<file path="src/rtl/input_debouncer_if.sv">
`default_nettype none
// ============================================================================
// Module      : input_debouncer_if
// Description : Raw input and conditioned outputs of the input debouncer.
// Revision    : 1.0 - initial release
// ============================================================================
interface input_debouncer_if;
    logic in;
    logic out;
    logic busy;

    modport master (
        output in,
        input  out,
        input  busy
    );

    modport slave (
        input  in,
        output out,
        output busy
    );
endinterface
`default_nettype wire

</file>
<file path="src/rtl/input_debouncer.sv">
`default_nettype none
// ============================================================================
// Module      : input_debouncer
// Description : Synchronizes a bouncy asynchronous input and qualifies each
//               level change over BOUNCE_TICKS consecutive samples.
// Revision    : 1.0 - initial release
// ============================================================================
module input_debouncer #(
    parameter int   SYNC_STAGES  = 2,
    parameter int   BOUNCE_TICKS = 4,
    parameter logic RESET_LEVEL  = 1'b0
) (
    input  logic               clk,
    input  logic               rst,
    input_debouncer_if.slave   bus
);

    localparam int c_cnt_w = $clog2(BOUNCE_TICKS + 1);
    localparam logic [c_cnt_w-1:0] c_one  = c_cnt_w'(1);
    localparam logic [c_cnt_w-1:0] c_zero = '0;
    localparam logic [c_cnt_w-1:0] c_last = c_cnt_w'(BOUNCE_TICKS - 1);

    typedef enum logic [1:0] {
        STABLE_LOW  = 2'b00,
        MAYBE_HIGH  = 2'b01,
        STABLE_HIGH = 2'b10,
        MAYBE_LOW   = 2'b11
    } state_t;

    localparam state_t c_reset_state = RESET_LEVEL ? STABLE_HIGH : STABLE_LOW;

    logic [SYNC_STAGES-1:0] r_sync;
    logic                   w_s;
    state_t                 r_state;
    state_t                 w_state_next;
    logic [c_cnt_w-1:0]     r_count;
    logic [c_cnt_w-1:0]     w_count_next;
    logic                   r_out;
    logic                   w_out_next;
    logic                   r_busy;
    logic                   w_busy_next;

    // Only the last synchronizer stage is allowed to reach the FSM.
    always_ff @(posedge clk or posedge rst) begin
        if (rst) begin
            r_sync <= {SYNC_STAGES{RESET_LEVEL}};
        end else begin
            r_sync <= {r_sync[SYNC_STAGES-2:0], bus.in};
        end
    end

    assign w_s = r_sync[SYNC_STAGES-1];

    always_ff @(posedge clk or posedge rst) begin
        if (rst) begin
            r_state <= c_reset_state;
            r_count <= c_zero;
            r_out   <= RESET_LEVEL;
            r_busy  <= 1'b0;
        end else begin
            r_state <= w_state_next;
            r_count <= w_count_next;
            r_out   <= w_out_next;
            r_busy  <= w_busy_next;
        end
    end

    always_comb begin
        w_state_next = r_state;
        w_count_next = r_count;
        w_out_next   = r_out;
        w_busy_next  = r_busy;
        case (r_state)
            STABLE_LOW: begin
                if (w_s) begin
                    w_state_next = MAYBE_HIGH;
                    w_count_next = c_one;
                    w_busy_next  = 1'b1;
                end
            end
            MAYBE_HIGH: begin
                if (!w_s) begin
                    w_state_next = STABLE_LOW;
                    w_count_next = c_zero;
                    w_busy_next  = 1'b0;
                end else if (r_count == c_last) begin
                    w_state_next = STABLE_HIGH;
                    w_count_next = c_zero;
                    w_out_next   = 1'b1;
                    w_busy_next  = 1'b0;
                end else begin
                    w_count_next = r_count + c_one;
                end
            end
            STABLE_HIGH: begin
                if (!w_s) begin
                    w_state_next = MAYBE_LOW;
                    w_count_next = c_one;
                    w_busy_next  = 1'b1;
                end
            end
            MAYBE_LOW: begin
                if (w_s) begin
                    w_state_next = STABLE_HIGH;
                    w_count_next = c_zero;
                    w_busy_next  = 1'b0;
                end else if (r_count == c_last) begin
                    w_state_next = STABLE_LOW;
                    w_count_next = c_zero;
                    w_out_next   = 1'b0;
                    w_busy_next  = 1'b0;
                end else begin
                    w_count_next = r_count + c_one;
                end
            end
            default: begin
                w_state_next = STABLE_LOW;
                w_count_next = c_zero;
                w_out_next   = 1'b0;
                w_busy_next  = 1'b0;
            end
        endcase
    end

    assign bus.out  = r_out;
    assign bus.busy = r_busy;

endmodule
`default_nettype wire

</file>
<file path="src/flat_wrapper.sv">
// flat-port wrapper written by rule: the top's interface ports become plain ports
module input_debouncer_flat 
#(
    parameter int   SYNC_STAGES  = 2,
    parameter int   BOUNCE_TICKS = 4,
    parameter logic RESET_LEVEL  = 1'b0
)
  (clk, rst, bus_in, bus_out, bus_busy);
  input_debouncer_if bus_i ();
  input  logic clk;
  input  logic rst;
  input wire logic [$bits(bus_i.in)-1:0] bus_in;
  output wire logic [$bits(bus_i.out)-1:0] bus_out;
  output wire logic [$bits(bus_i.busy)-1:0] bus_busy;
  assign bus_i.in = bus_in;
  assign bus_out = bus_i.out;
  assign bus_busy = bus_i.busy;
  input_debouncer #(.SYNC_STAGES(SYNC_STAGES), .BOUNCE_TICKS(BOUNCE_TICKS), .RESET_LEVEL(RESET_LEVEL)) u_core (.clk(clk), .rst(rst), .bus(bus_i));
endmodule
</file>
<file path="config.mk">
export PLATFORM = ihp-sg13g2
export DESIGN_NAME = input_debouncer_flat
export DESIGN_NICKNAME = d
export VERILOG_FILES = /design/src/rtl/input_debouncer_if.sv /design/src/rtl/input_debouncer.sv /design/src/flat_wrapper.sv
export SDC_FILE = /design/constraint.sdc
export NUM_CORES = 1
export LEC_CHECK = 0
export ABC_CLOCK_PERIOD_IN_PS = 1500
export BUFFER_PORTS_ARGS = -buffer_cell sg13g2_buf_2
export CAP_MARGIN = 5
export CORE_AREA = 18 18 81 84
export CTS_BUF_LIST = sg13g2_buf_16
export DETAILED_ROUTE_END_ITERATION = 12
export DIE_AREA = 0 0 99 102
export PLACE_DENSITY = 0.37
export REMOVE_ABC_BUFFERS = 1
export SLEW_MARGIN = 40
export SYNTH_ARGS = -nofsm -noshare
export SYNTH_HDL_FRONTEND = slang
export SYNTH_SLANG_ARGS = --single-unit
export TNS_END_PERCENT = 10
</file>
<file path="constraint.sdc">
create_clock -name clk -period 1.5 [get_ports clk]
set_input_delay 0.15 -clock clk [delete_from_list [all_inputs] [get_ports clk]]
set_output_delay 0.15 -clock clk [all_outputs]
set_load 0.02 [all_outputs]
</file>
## Yosys cells after proc, flatten, opt, wreduce, memory -nomap -nowiden

Cells that the tools add are included.

- Reductions and logical operators: 5
- Equal/unequal tests: 12
- Add/subtract/negate cells: 1
- Multiplexer cells: 24

Operator list:

| cell | count |
|---|---|
| $mux W3 | 5 |
| $mux W2 | 6 |
| $pmux W3 S4 | 1 |
| $mux W1 | 9 |
| $ne A2 B1 Y1 const B | 4 |
| $pmux W2 S4 | 1 |
| $reduce_and A5 Y1 | 1 |
| $eq A2 B2 Y1 const B | 2 |
| $ne A2 B2 Y1 const B | 2 |
| $pmux W1 S4 | 1 |
| $reduce_and A4 Y1 | 1 |
| $add A3 B1 Y3 const B | 1 |
| $eq A3 B2 Y1 const B | 1 |
| $ne A3 B1 Y1 const B | 1 |
| $ne A3 B3 Y1 const B | 1 |
| $eq A2 B1 Y1 const B | 1 |
| $logic_not A2 Y1 | 1 |
| $pmux W1 S2 | 1 |
| $reduce_and A2 Y1 | 1 |
| $reduce_bool A2 Y1 | 1 |

- Output and inout bits: 2
- Input bits: 3
- Word-level logic and storage cells: 47
- Bits in registers: 9

## Logic depth before layout (Yosys ltp)

Gate-level depths: netlist of run 1.

- Depth in word-level cells: 4
- Mapped depth: 3
- Depth with buffers taken out: 3

## Worst setup path after synthesis of run 1

No wires, ideal clock.

- Path type: flip-flop to flip-flop
- From: register u_core.r_sync[1]
- To: register u_core.r_busy, in the netlist u_core.bus.busy
- Setup slack: 0.817 ns
- Cell stages (with the launch flop): 4
- Buffers on the path: 0
- Clock period less this slack: 0.683 ns
- Required time: 1.381 ns
- Arrival time: 0.564 ns
- Setup time: 0.119 ns
- Cell sequence: dfrbpq_1 xnor2_1 a21oi_1 a21o_1

- Longest elaborated chain between the ends: 2
- Elaborated cells between the ends (all ways): 6
- Those cells by class: eq/ne: 2; mux: 3; reduce/logical: 1

Ends and longest elaborated chain:

| item | line | text |
|---|---|---|
| start: declaration | input_debouncer.sv:32 | `logic [SYNC_STAGES-1:0] r_sync;` |
| start signal: assignment | input_debouncer.sv:46 | `r_sync <= {SYNC_STAGES{RESET_LEVEL}};` |
| start signal: assignment | input_debouncer.sv:48 | `r_sync <= {r_sync[SYNC_STAGES-2:0], bus.in};` |
| $mux W1, or another cell as far along | input_debouncer.sv:103 | `if (w_s) begin` |
| $pmux W1 S4 or $reduce_and A2 Y1 (tied branches) | n/a |  |
| end signal: assignment | input_debouncer.sv:64 | `r_busy <= w_busy_next;` |
| end: declaration | input_debouncer.sv:40 | `logic r_busy;` |

Parallel ways exist; a longest one is shown, timed or not.
A chain may end at the register's enable or synchronous reset.

## Final worst setup path of run 1

Ends and elaborated chain as after synthesis.

==> metrics.txt, run 1 <==
area grow syn2layout=26.02%; CORE AREA=0.004010 mm²; worst reg2reg path startpoint=u_core.r_sync[1]; fin nets=50; crit start category=flop; remaining antenna violation count=0; RSZ-0062 raised after global routing=false; Worst-Margin Slew=0.1980 ns; Die Footprint=0.01010 mm²; status=finished, final reports clean; FMAX=1281 MHz; clock-pin slew on the worst setup and hold paths=0.02 ns; reg2reg path depth=3; Hold Slack=0.1194 ns; syn_area_per_cell=19.22 µm²; Crit Path Class=flop to flop; Placer Congestion=0.4637; CP endpoint=u_core.bus.busy; CTS tree=built; CTS buffer count=3; Slew Viols, Final=0; total routed wirelength=1012 µm; share of cells above drive strength 1=19.57%; R2R setup slack=0.72 ns; final instance area=896.3 µm²; Metal4 wire length=0 µm; HPWL reported at the end of detailed placement=790.3 µm; uppermost layer routed=Metal3; CP startpoint=u_core.r_sync[1]; worst vdd ir=3576 µV; placed cell area=754.8 µm²; setup TNS=0 ns; pwr dens=1109 mW/mm²; Total GRT Usage=1.846%; cell count after synthesis=37; CTS Root Cell=buf_16; Hold Violations, Final=0; Tap Count=0; Mapped Area=711.2 µm²; footprint of the multi-input gates=248.6 µm²; Worst Path Arrival=0.78 ns; Die H=102 µm; minimum clock period=0.7809 ns; fillers=290; initial antenna violation count=0; Critical Path End Type=flop; R2R Path End=u_core.bus.busy; Worst-Skew Late Latency=0.12 ns; Critical Path RT=1.50 ns; clk_skew=0.0008725 ns; WL/cell=22.00 µm; Initial Utilization=17.74%; DRT Pass-1 Iters=2; Hold Crit Class=input pin to flop; via/cell ratio=5.935; vias in the first global route=303; Slowest Stage Delay on Critical Path=0.23 ns; Yosys reg bits=9; WL Metal2=525 µm; max-fanout violation count=0; total grt overflow=0; Ys Warns=1; Resized cells post-CTS=0; H-tree levels=1; MaxCap Viol Count=0; leakage power figure=198.1 nW; Seq/Total Area, Yosys=61.99%; Setup Fix Bufs, Post-CTS=0; Storage cell area=440.9 µm²; Sinks on Clock Net=9; final setup violation count=0; final cycle utilization of the critical path=52.06%; Clock Path Buffers=2; post-synthesis cell type count=16; worst rel slew slack=92.10%; port buffer count=4; vias=273; critical path fanouts, max=5; Ports=5; first-pass GRT wire length=1792 µm; Die X=99 µm; DRC Markers=0; CP Cell Sequence=xnor2_1 > a21oi_1 > a21o_1; Routed Metal3 length=487 µm; floorplan row count=17; ant diodes=0; largest net degree at the start of global routing=9; slowest CP cell=dfrbpq_1; Starting DRT DRC Count=19; hold-fix buffers at CTS=0
-- routing by layer --
metal / GRT usage, % / vias up
Metal4: 0 / 0
Metal1: - / 148
Metal2: 4.278 / 125
Metal3: 3.196 / 0
Metal5: 0 / -
-- report_power, final --
group	total [mW]	internal [mW]	switching, mW
clock	0.373	0.292	0.0808
combinational	0.161	0.0792	0.0817
sequential	0.460	0.412	0.0484
-- registers in the layout, summed over array words and instances, names as in the netlist --
register and cells:
u_core.r_sync 2, u_core.bus.out 1, u_core.r_state 2, u_core.bus.busy 1
u_core.r_count 3
-- synthesized netlist by cell type, drive strengths merged --
cell type | number | area, µm²
mux2 | 1 | 19.96
nor2b | 1 | 9.072
nand3 | 3 | 27.22
o21ai | 3 | 27.22
inv | 4 | 21.77
and2 | 1 | 9.072
nand2b | 2 | 18.14
nand4 | 1 | 10.89
dfrbpq | 9 | 440.9
xnor2 | 1 | 14.52
nor2 | 2 | 14.52
a21o | 1 | 12.70
nand2 | 2 | 14.52
a21oi | 4 | 41.73
xor2 | 2 | 29.03
-- critical path: cells and delay by family, from the launching register on --
kind	cells	cell delay [ns]
flip-flops	1	0.23
AO/OA/AOI/OAI	2	0.22
XOR/XNOR	1	0.20
-- cell families after synthesis --
| group | synth area share, % |
|---|---|
| flip-flops | 61.99 |
| XOR/XNOR | 6.122 |
| AND/OR/NAND/NOR | 14.54 |
| buffers and inverters | 3.061 |
| multiplexers | 2.806 |
| AO/OA/AOI/OAI | 11.48 |
-- layout make-up --
type | count | area share, %
Clock buffer | 3 | 15.18
Timing Repair Buffer | 5 | 4.858
Multi-Input combinational cell | 24 | 27.73
Clock inverter | 1 | 0.6073
Inverter | 4 | 2.429
Sequential cell | 9 | 49.19
-- placed cells by master, fill, tap and decap left out --
cell and instances:
nand4_1 1, dfrbpq_1 9, o21ai_1 3, a21oi_2 1
nor2_1 2, inv_1 5, buf_16 3, xor2_1 2
a21o_1 1, a21oi_1 3, xnor2_1 1, nand2b_1 2
nand2_1 2, nor2b_1 1, nand3_1 3, buf_2 4
and2_1 1, mux2_2 1, buf_1 1
-- metrics by stage --
step                      power (mW)  utilization [%]  worst slack [ns]  std cells
after floorplan               0.5791                -            0.8166         37
after global placement        0.6254            18.82            0.7095         42
after detailed placement      0.6240            18.82            0.7355         42
after CTS                      1.003            22.35            0.7254         46
after global routing           1.046            22.35            0.6546         46
final                         0.9943            22.35            0.7191         46
-- worst min-delay path by stage --
stage	startpoint	endpoint	slack [ns]	depth (start not counted)
floorplan	bus_in	u_core.r_sync[0]	0.18	0
global placement	u_core.r_sync[0]	u_core.r_sync[1]	0.19	0
detailed placement	u_core.r_sync[0]	u_core.r_sync[1]	0.18	0
CTS	bus_in	u_core.r_sync[0]	0.11	1
global route	bus_in	u_core.r_sync[0]	0.11	1
finish	bus_in	u_core.r_sync[0]	0.12	1
(Power assumes the default switching activity.)
==> inputs of run 2 (changes only) <==
--- a/config.mk
+++ b/config.mk
@@ -5,14 +5,15 @@
 export SDC_FILE = /design/constraint.sdc
 export NUM_CORES = 1
 export LEC_CHECK = 0
-export ABC_CLOCK_PERIOD_IN_PS = 1500
+export ABC_AREA = 1
+export ABC_CLOCK_PERIOD_IN_PS = 800
 export BUFFER_PORTS_ARGS = -buffer_cell sg13g2_buf_2
 export CAP_MARGIN = 5
 export CORE_AREA = 18 18 81 84
 export CTS_BUF_LIST = sg13g2_buf_16
 export DETAILED_ROUTE_END_ITERATION = 12
 export DIE_AREA = 0 0 99 102
-export PLACE_DENSITY = 0.37
+export PLACE_DENSITY = 0.36
 export REMOVE_ABC_BUFFERS = 1
 export SLEW_MARGIN = 40
 export SYNTH_ARGS = -nofsm -noshare
==> constraint.sdc (replaced) <==
create_clock -name clk -period 0.8 [get_ports clk]
set_input_delay 0.08 -clock clk [delete_from_list [all_inputs] [get_ports clk]]
set_output_delay 0.08 -clock clk [all_outputs]
set_load 0.02 [all_outputs]
==> metrics.txt, run 2 <==
status=finished, final reports clean; net switching power=0.4065 mW; worst vdd ir=19120 µV; MaxCap Viol Count=0; Clock Power Share=37.3%; H-tree levels=1; Slew Viols, Final=0; Critical Path RT=0.80 ns; max reg flops=3; pwr dens=2083 mW/mm²; setup TNS=0 ns; Sinks on Clock Net=9; prevailing post-synth register cell=dfrbpq_1; final setup violation count=0; Die H=102 µm; HPWL reported at the end of detailed placement=742.2 µm; Logic pwr share=17.3%; max-fanout violation count=0; Hold Slack=0.04892 ns; ant diodes=0; Int Pwr=1.487 mW; fin nets=58; RSZ-0062 raised after global routing=false; vias in the first global route=318; sequential power share=45.4%; Routed Metal3 length=465 µm; share of cells above drive strength 1=20.37%; DRC Markers=0; Placer Congestion=0.4562; most frequent cell after synthesis=nand2_1; CTS Root Cell=buf_16; uppermost layer routed=Metal3; Die Footprint=0.01010 mm²; Synth top cells by count=12 x nand2_1, 9 x dfrbpq_1, 6 x inv_1; hold depth=1; Mapped Area=694.9 µm²; initial antenna violation count=0; DRT Pass-1 Iters=2; sw frac=21.46%; Worst-Skew Late Latency=0.12 ns; CORE AREA=0.004010 mm²; Metal4 wire length=0 µm; top flop regs=u_core.r_count: 3 flops, u_core.r_state: 2 flops, u_core.r_sync: 2 flops; Crit Path Class=flop to flop; clk_skew=0.0005738 ns; WL/cell=18.76 µm; syn_area_per_cell=16.55 µm²; vias=272; Final Worst Setup Slack=0.09215 ns; via/cell ratio=5.037; hold-fix buffers at CTS=0; floorplan row count=17; area grow syn2layout=30.81%; final cycle utilization of the critical path=88.48%; Hold Violations, Final=0; port buffer count=4; Die X=99 µm; critical path fanouts, max=6; leakage power figure=199.4 nW; minimum clock period=0.7078 ns; commonest non-fill, non-tap cell in the layout=nand2_1; FMAX=1413 MHz; clock-pin slew on the worst setup and hold paths=0.02 ns; Initial Utilization=17.33%; crit start category=flop; Ys Warns=1; DP Worst Slack=0.1010 ns; cell count after synthesis=42; total grt overflow=0; Tap Count=0; cell taking the most area after synthesis=dfrbpq_1; post-synthesis cell type count=10; worst rel slew slack=92.61%; Worst Path Arrival=0.71 ns; placed cell area=763.9 µm²; final instance area=909.0 µm²; largest net degree at the start of global routing=8; Critical Path End Type=flop; CTS tree=built; remaining antenna violation count=0; Starting DRT DRC Count=18; Ports=5; WL Metal2=547 µm; Yosys reg bits=9; Hold Crit Class=input pin to flop; Synth top area share=63.45%; Total GRT Usage=1.888%; reg2reg path depth=5; commonest cells after routing, fill and taps aside=12 x nand2_1, 9 x dfrbpq_1, 7 x inv_1; Seq/Total Area, Yosys=63.45%; Worst-Margin Slew=0.1852 ns; Clock Path Buffers=2; first-pass GRT wire length=1821 µm; fillers=281; CTS buffer count=3; Synth area leaders=dfrbpq_1 63%, nand2_1 13%, nor2_1 5.2%, inv_1 4.7%, a21oi_1 3.9%; most flop-heavy register=u_core.r_count; total routed wirelength=1013 µm
run 2: cell type report:
| type | instances | area, µm² | share of cell area, % |
|---|---|---|---|
| Sequential cell | 9 | 440.9 | 48.50 |
| Inverter | 6 | 32.66 | 3.593 |
| Clock buffer | 3 | 136.1 | 14.97 |
| Clock inverter | 1 | 5.443 | 0.5988 |
| Multi-Input combinational cell | 27 | 225.0 | 24.75 |
| Timing Repair Buffer | 8 | 68.95 | 7.585 |
run 2: through the flow:
stage                     utilization (%)  instances  power (mW)
after floorplan                         -         42       1.070
after global placement              19.05         50       1.193
after detailed placement            19.05         50       1.196
after CTS                           22.58         54       1.910
after global routing                22.67         54       1.995
final                               22.67         54       1.894
run 2: cell families after synthesis:
group | synth area share, %
buf+inv | 4.700
compound gates | 5.222
xor+xnor | 2.089
simple gates | 24.54
flops | 63.45
run 2: critical path: stages, from the launching register on:
cell	delay, ns
dfrbpq_1	0.19
xor2_1	0.10
buf_2	0.11
nor2_1	0.09
nand2_1	0.06
nand2_1	0.04
run 2: power by group through the flow:
stage	clock, mW	sequential [mW]	combinational (mW)
2_1_floorplan	0	0.886	0.184
3_3_place_gp	0	0.866	0.328
3_5_place_dp	0	0.864	0.332
4_1_cts	0.718	0.860	0.332
5_1_grt	0.732	0.871	0.392
6_report	0.707	0.859	0.328
run 2: worst paths after layout:
path,startpoint,to,slack (ns)
worst max-delay path,u_core.r_sync[1],u_core.r_count[2],0.09
worst min-delay path,bus_in,u_core.r_sync[0],0.05
worst max register to register,u_core.r_sync[1],u_core.r_count[2],0.09
worst min register to register,u_core.r_sync[0],u_core.r_sync[1],0.19
max in group asynchronous,rst,u_core.r_count[2],0.35
min in group asynchronous,rst,u_core.r_sync[0],0.31
run 2: routing by layer:
metal | vias up | GRT usage [%]
Metal5 | - | 0
Metal4 | 0 | 0
Metal3 | 0 | 3.344
Metal2 | 111 | 4.278
Metal1 | 161 | -
run 2: timing repair:
item / in CTS / in global routing
setup buffers: 0 / 0
setup endpoints to repair: 0 / 1
resized for setup: 0 / 1
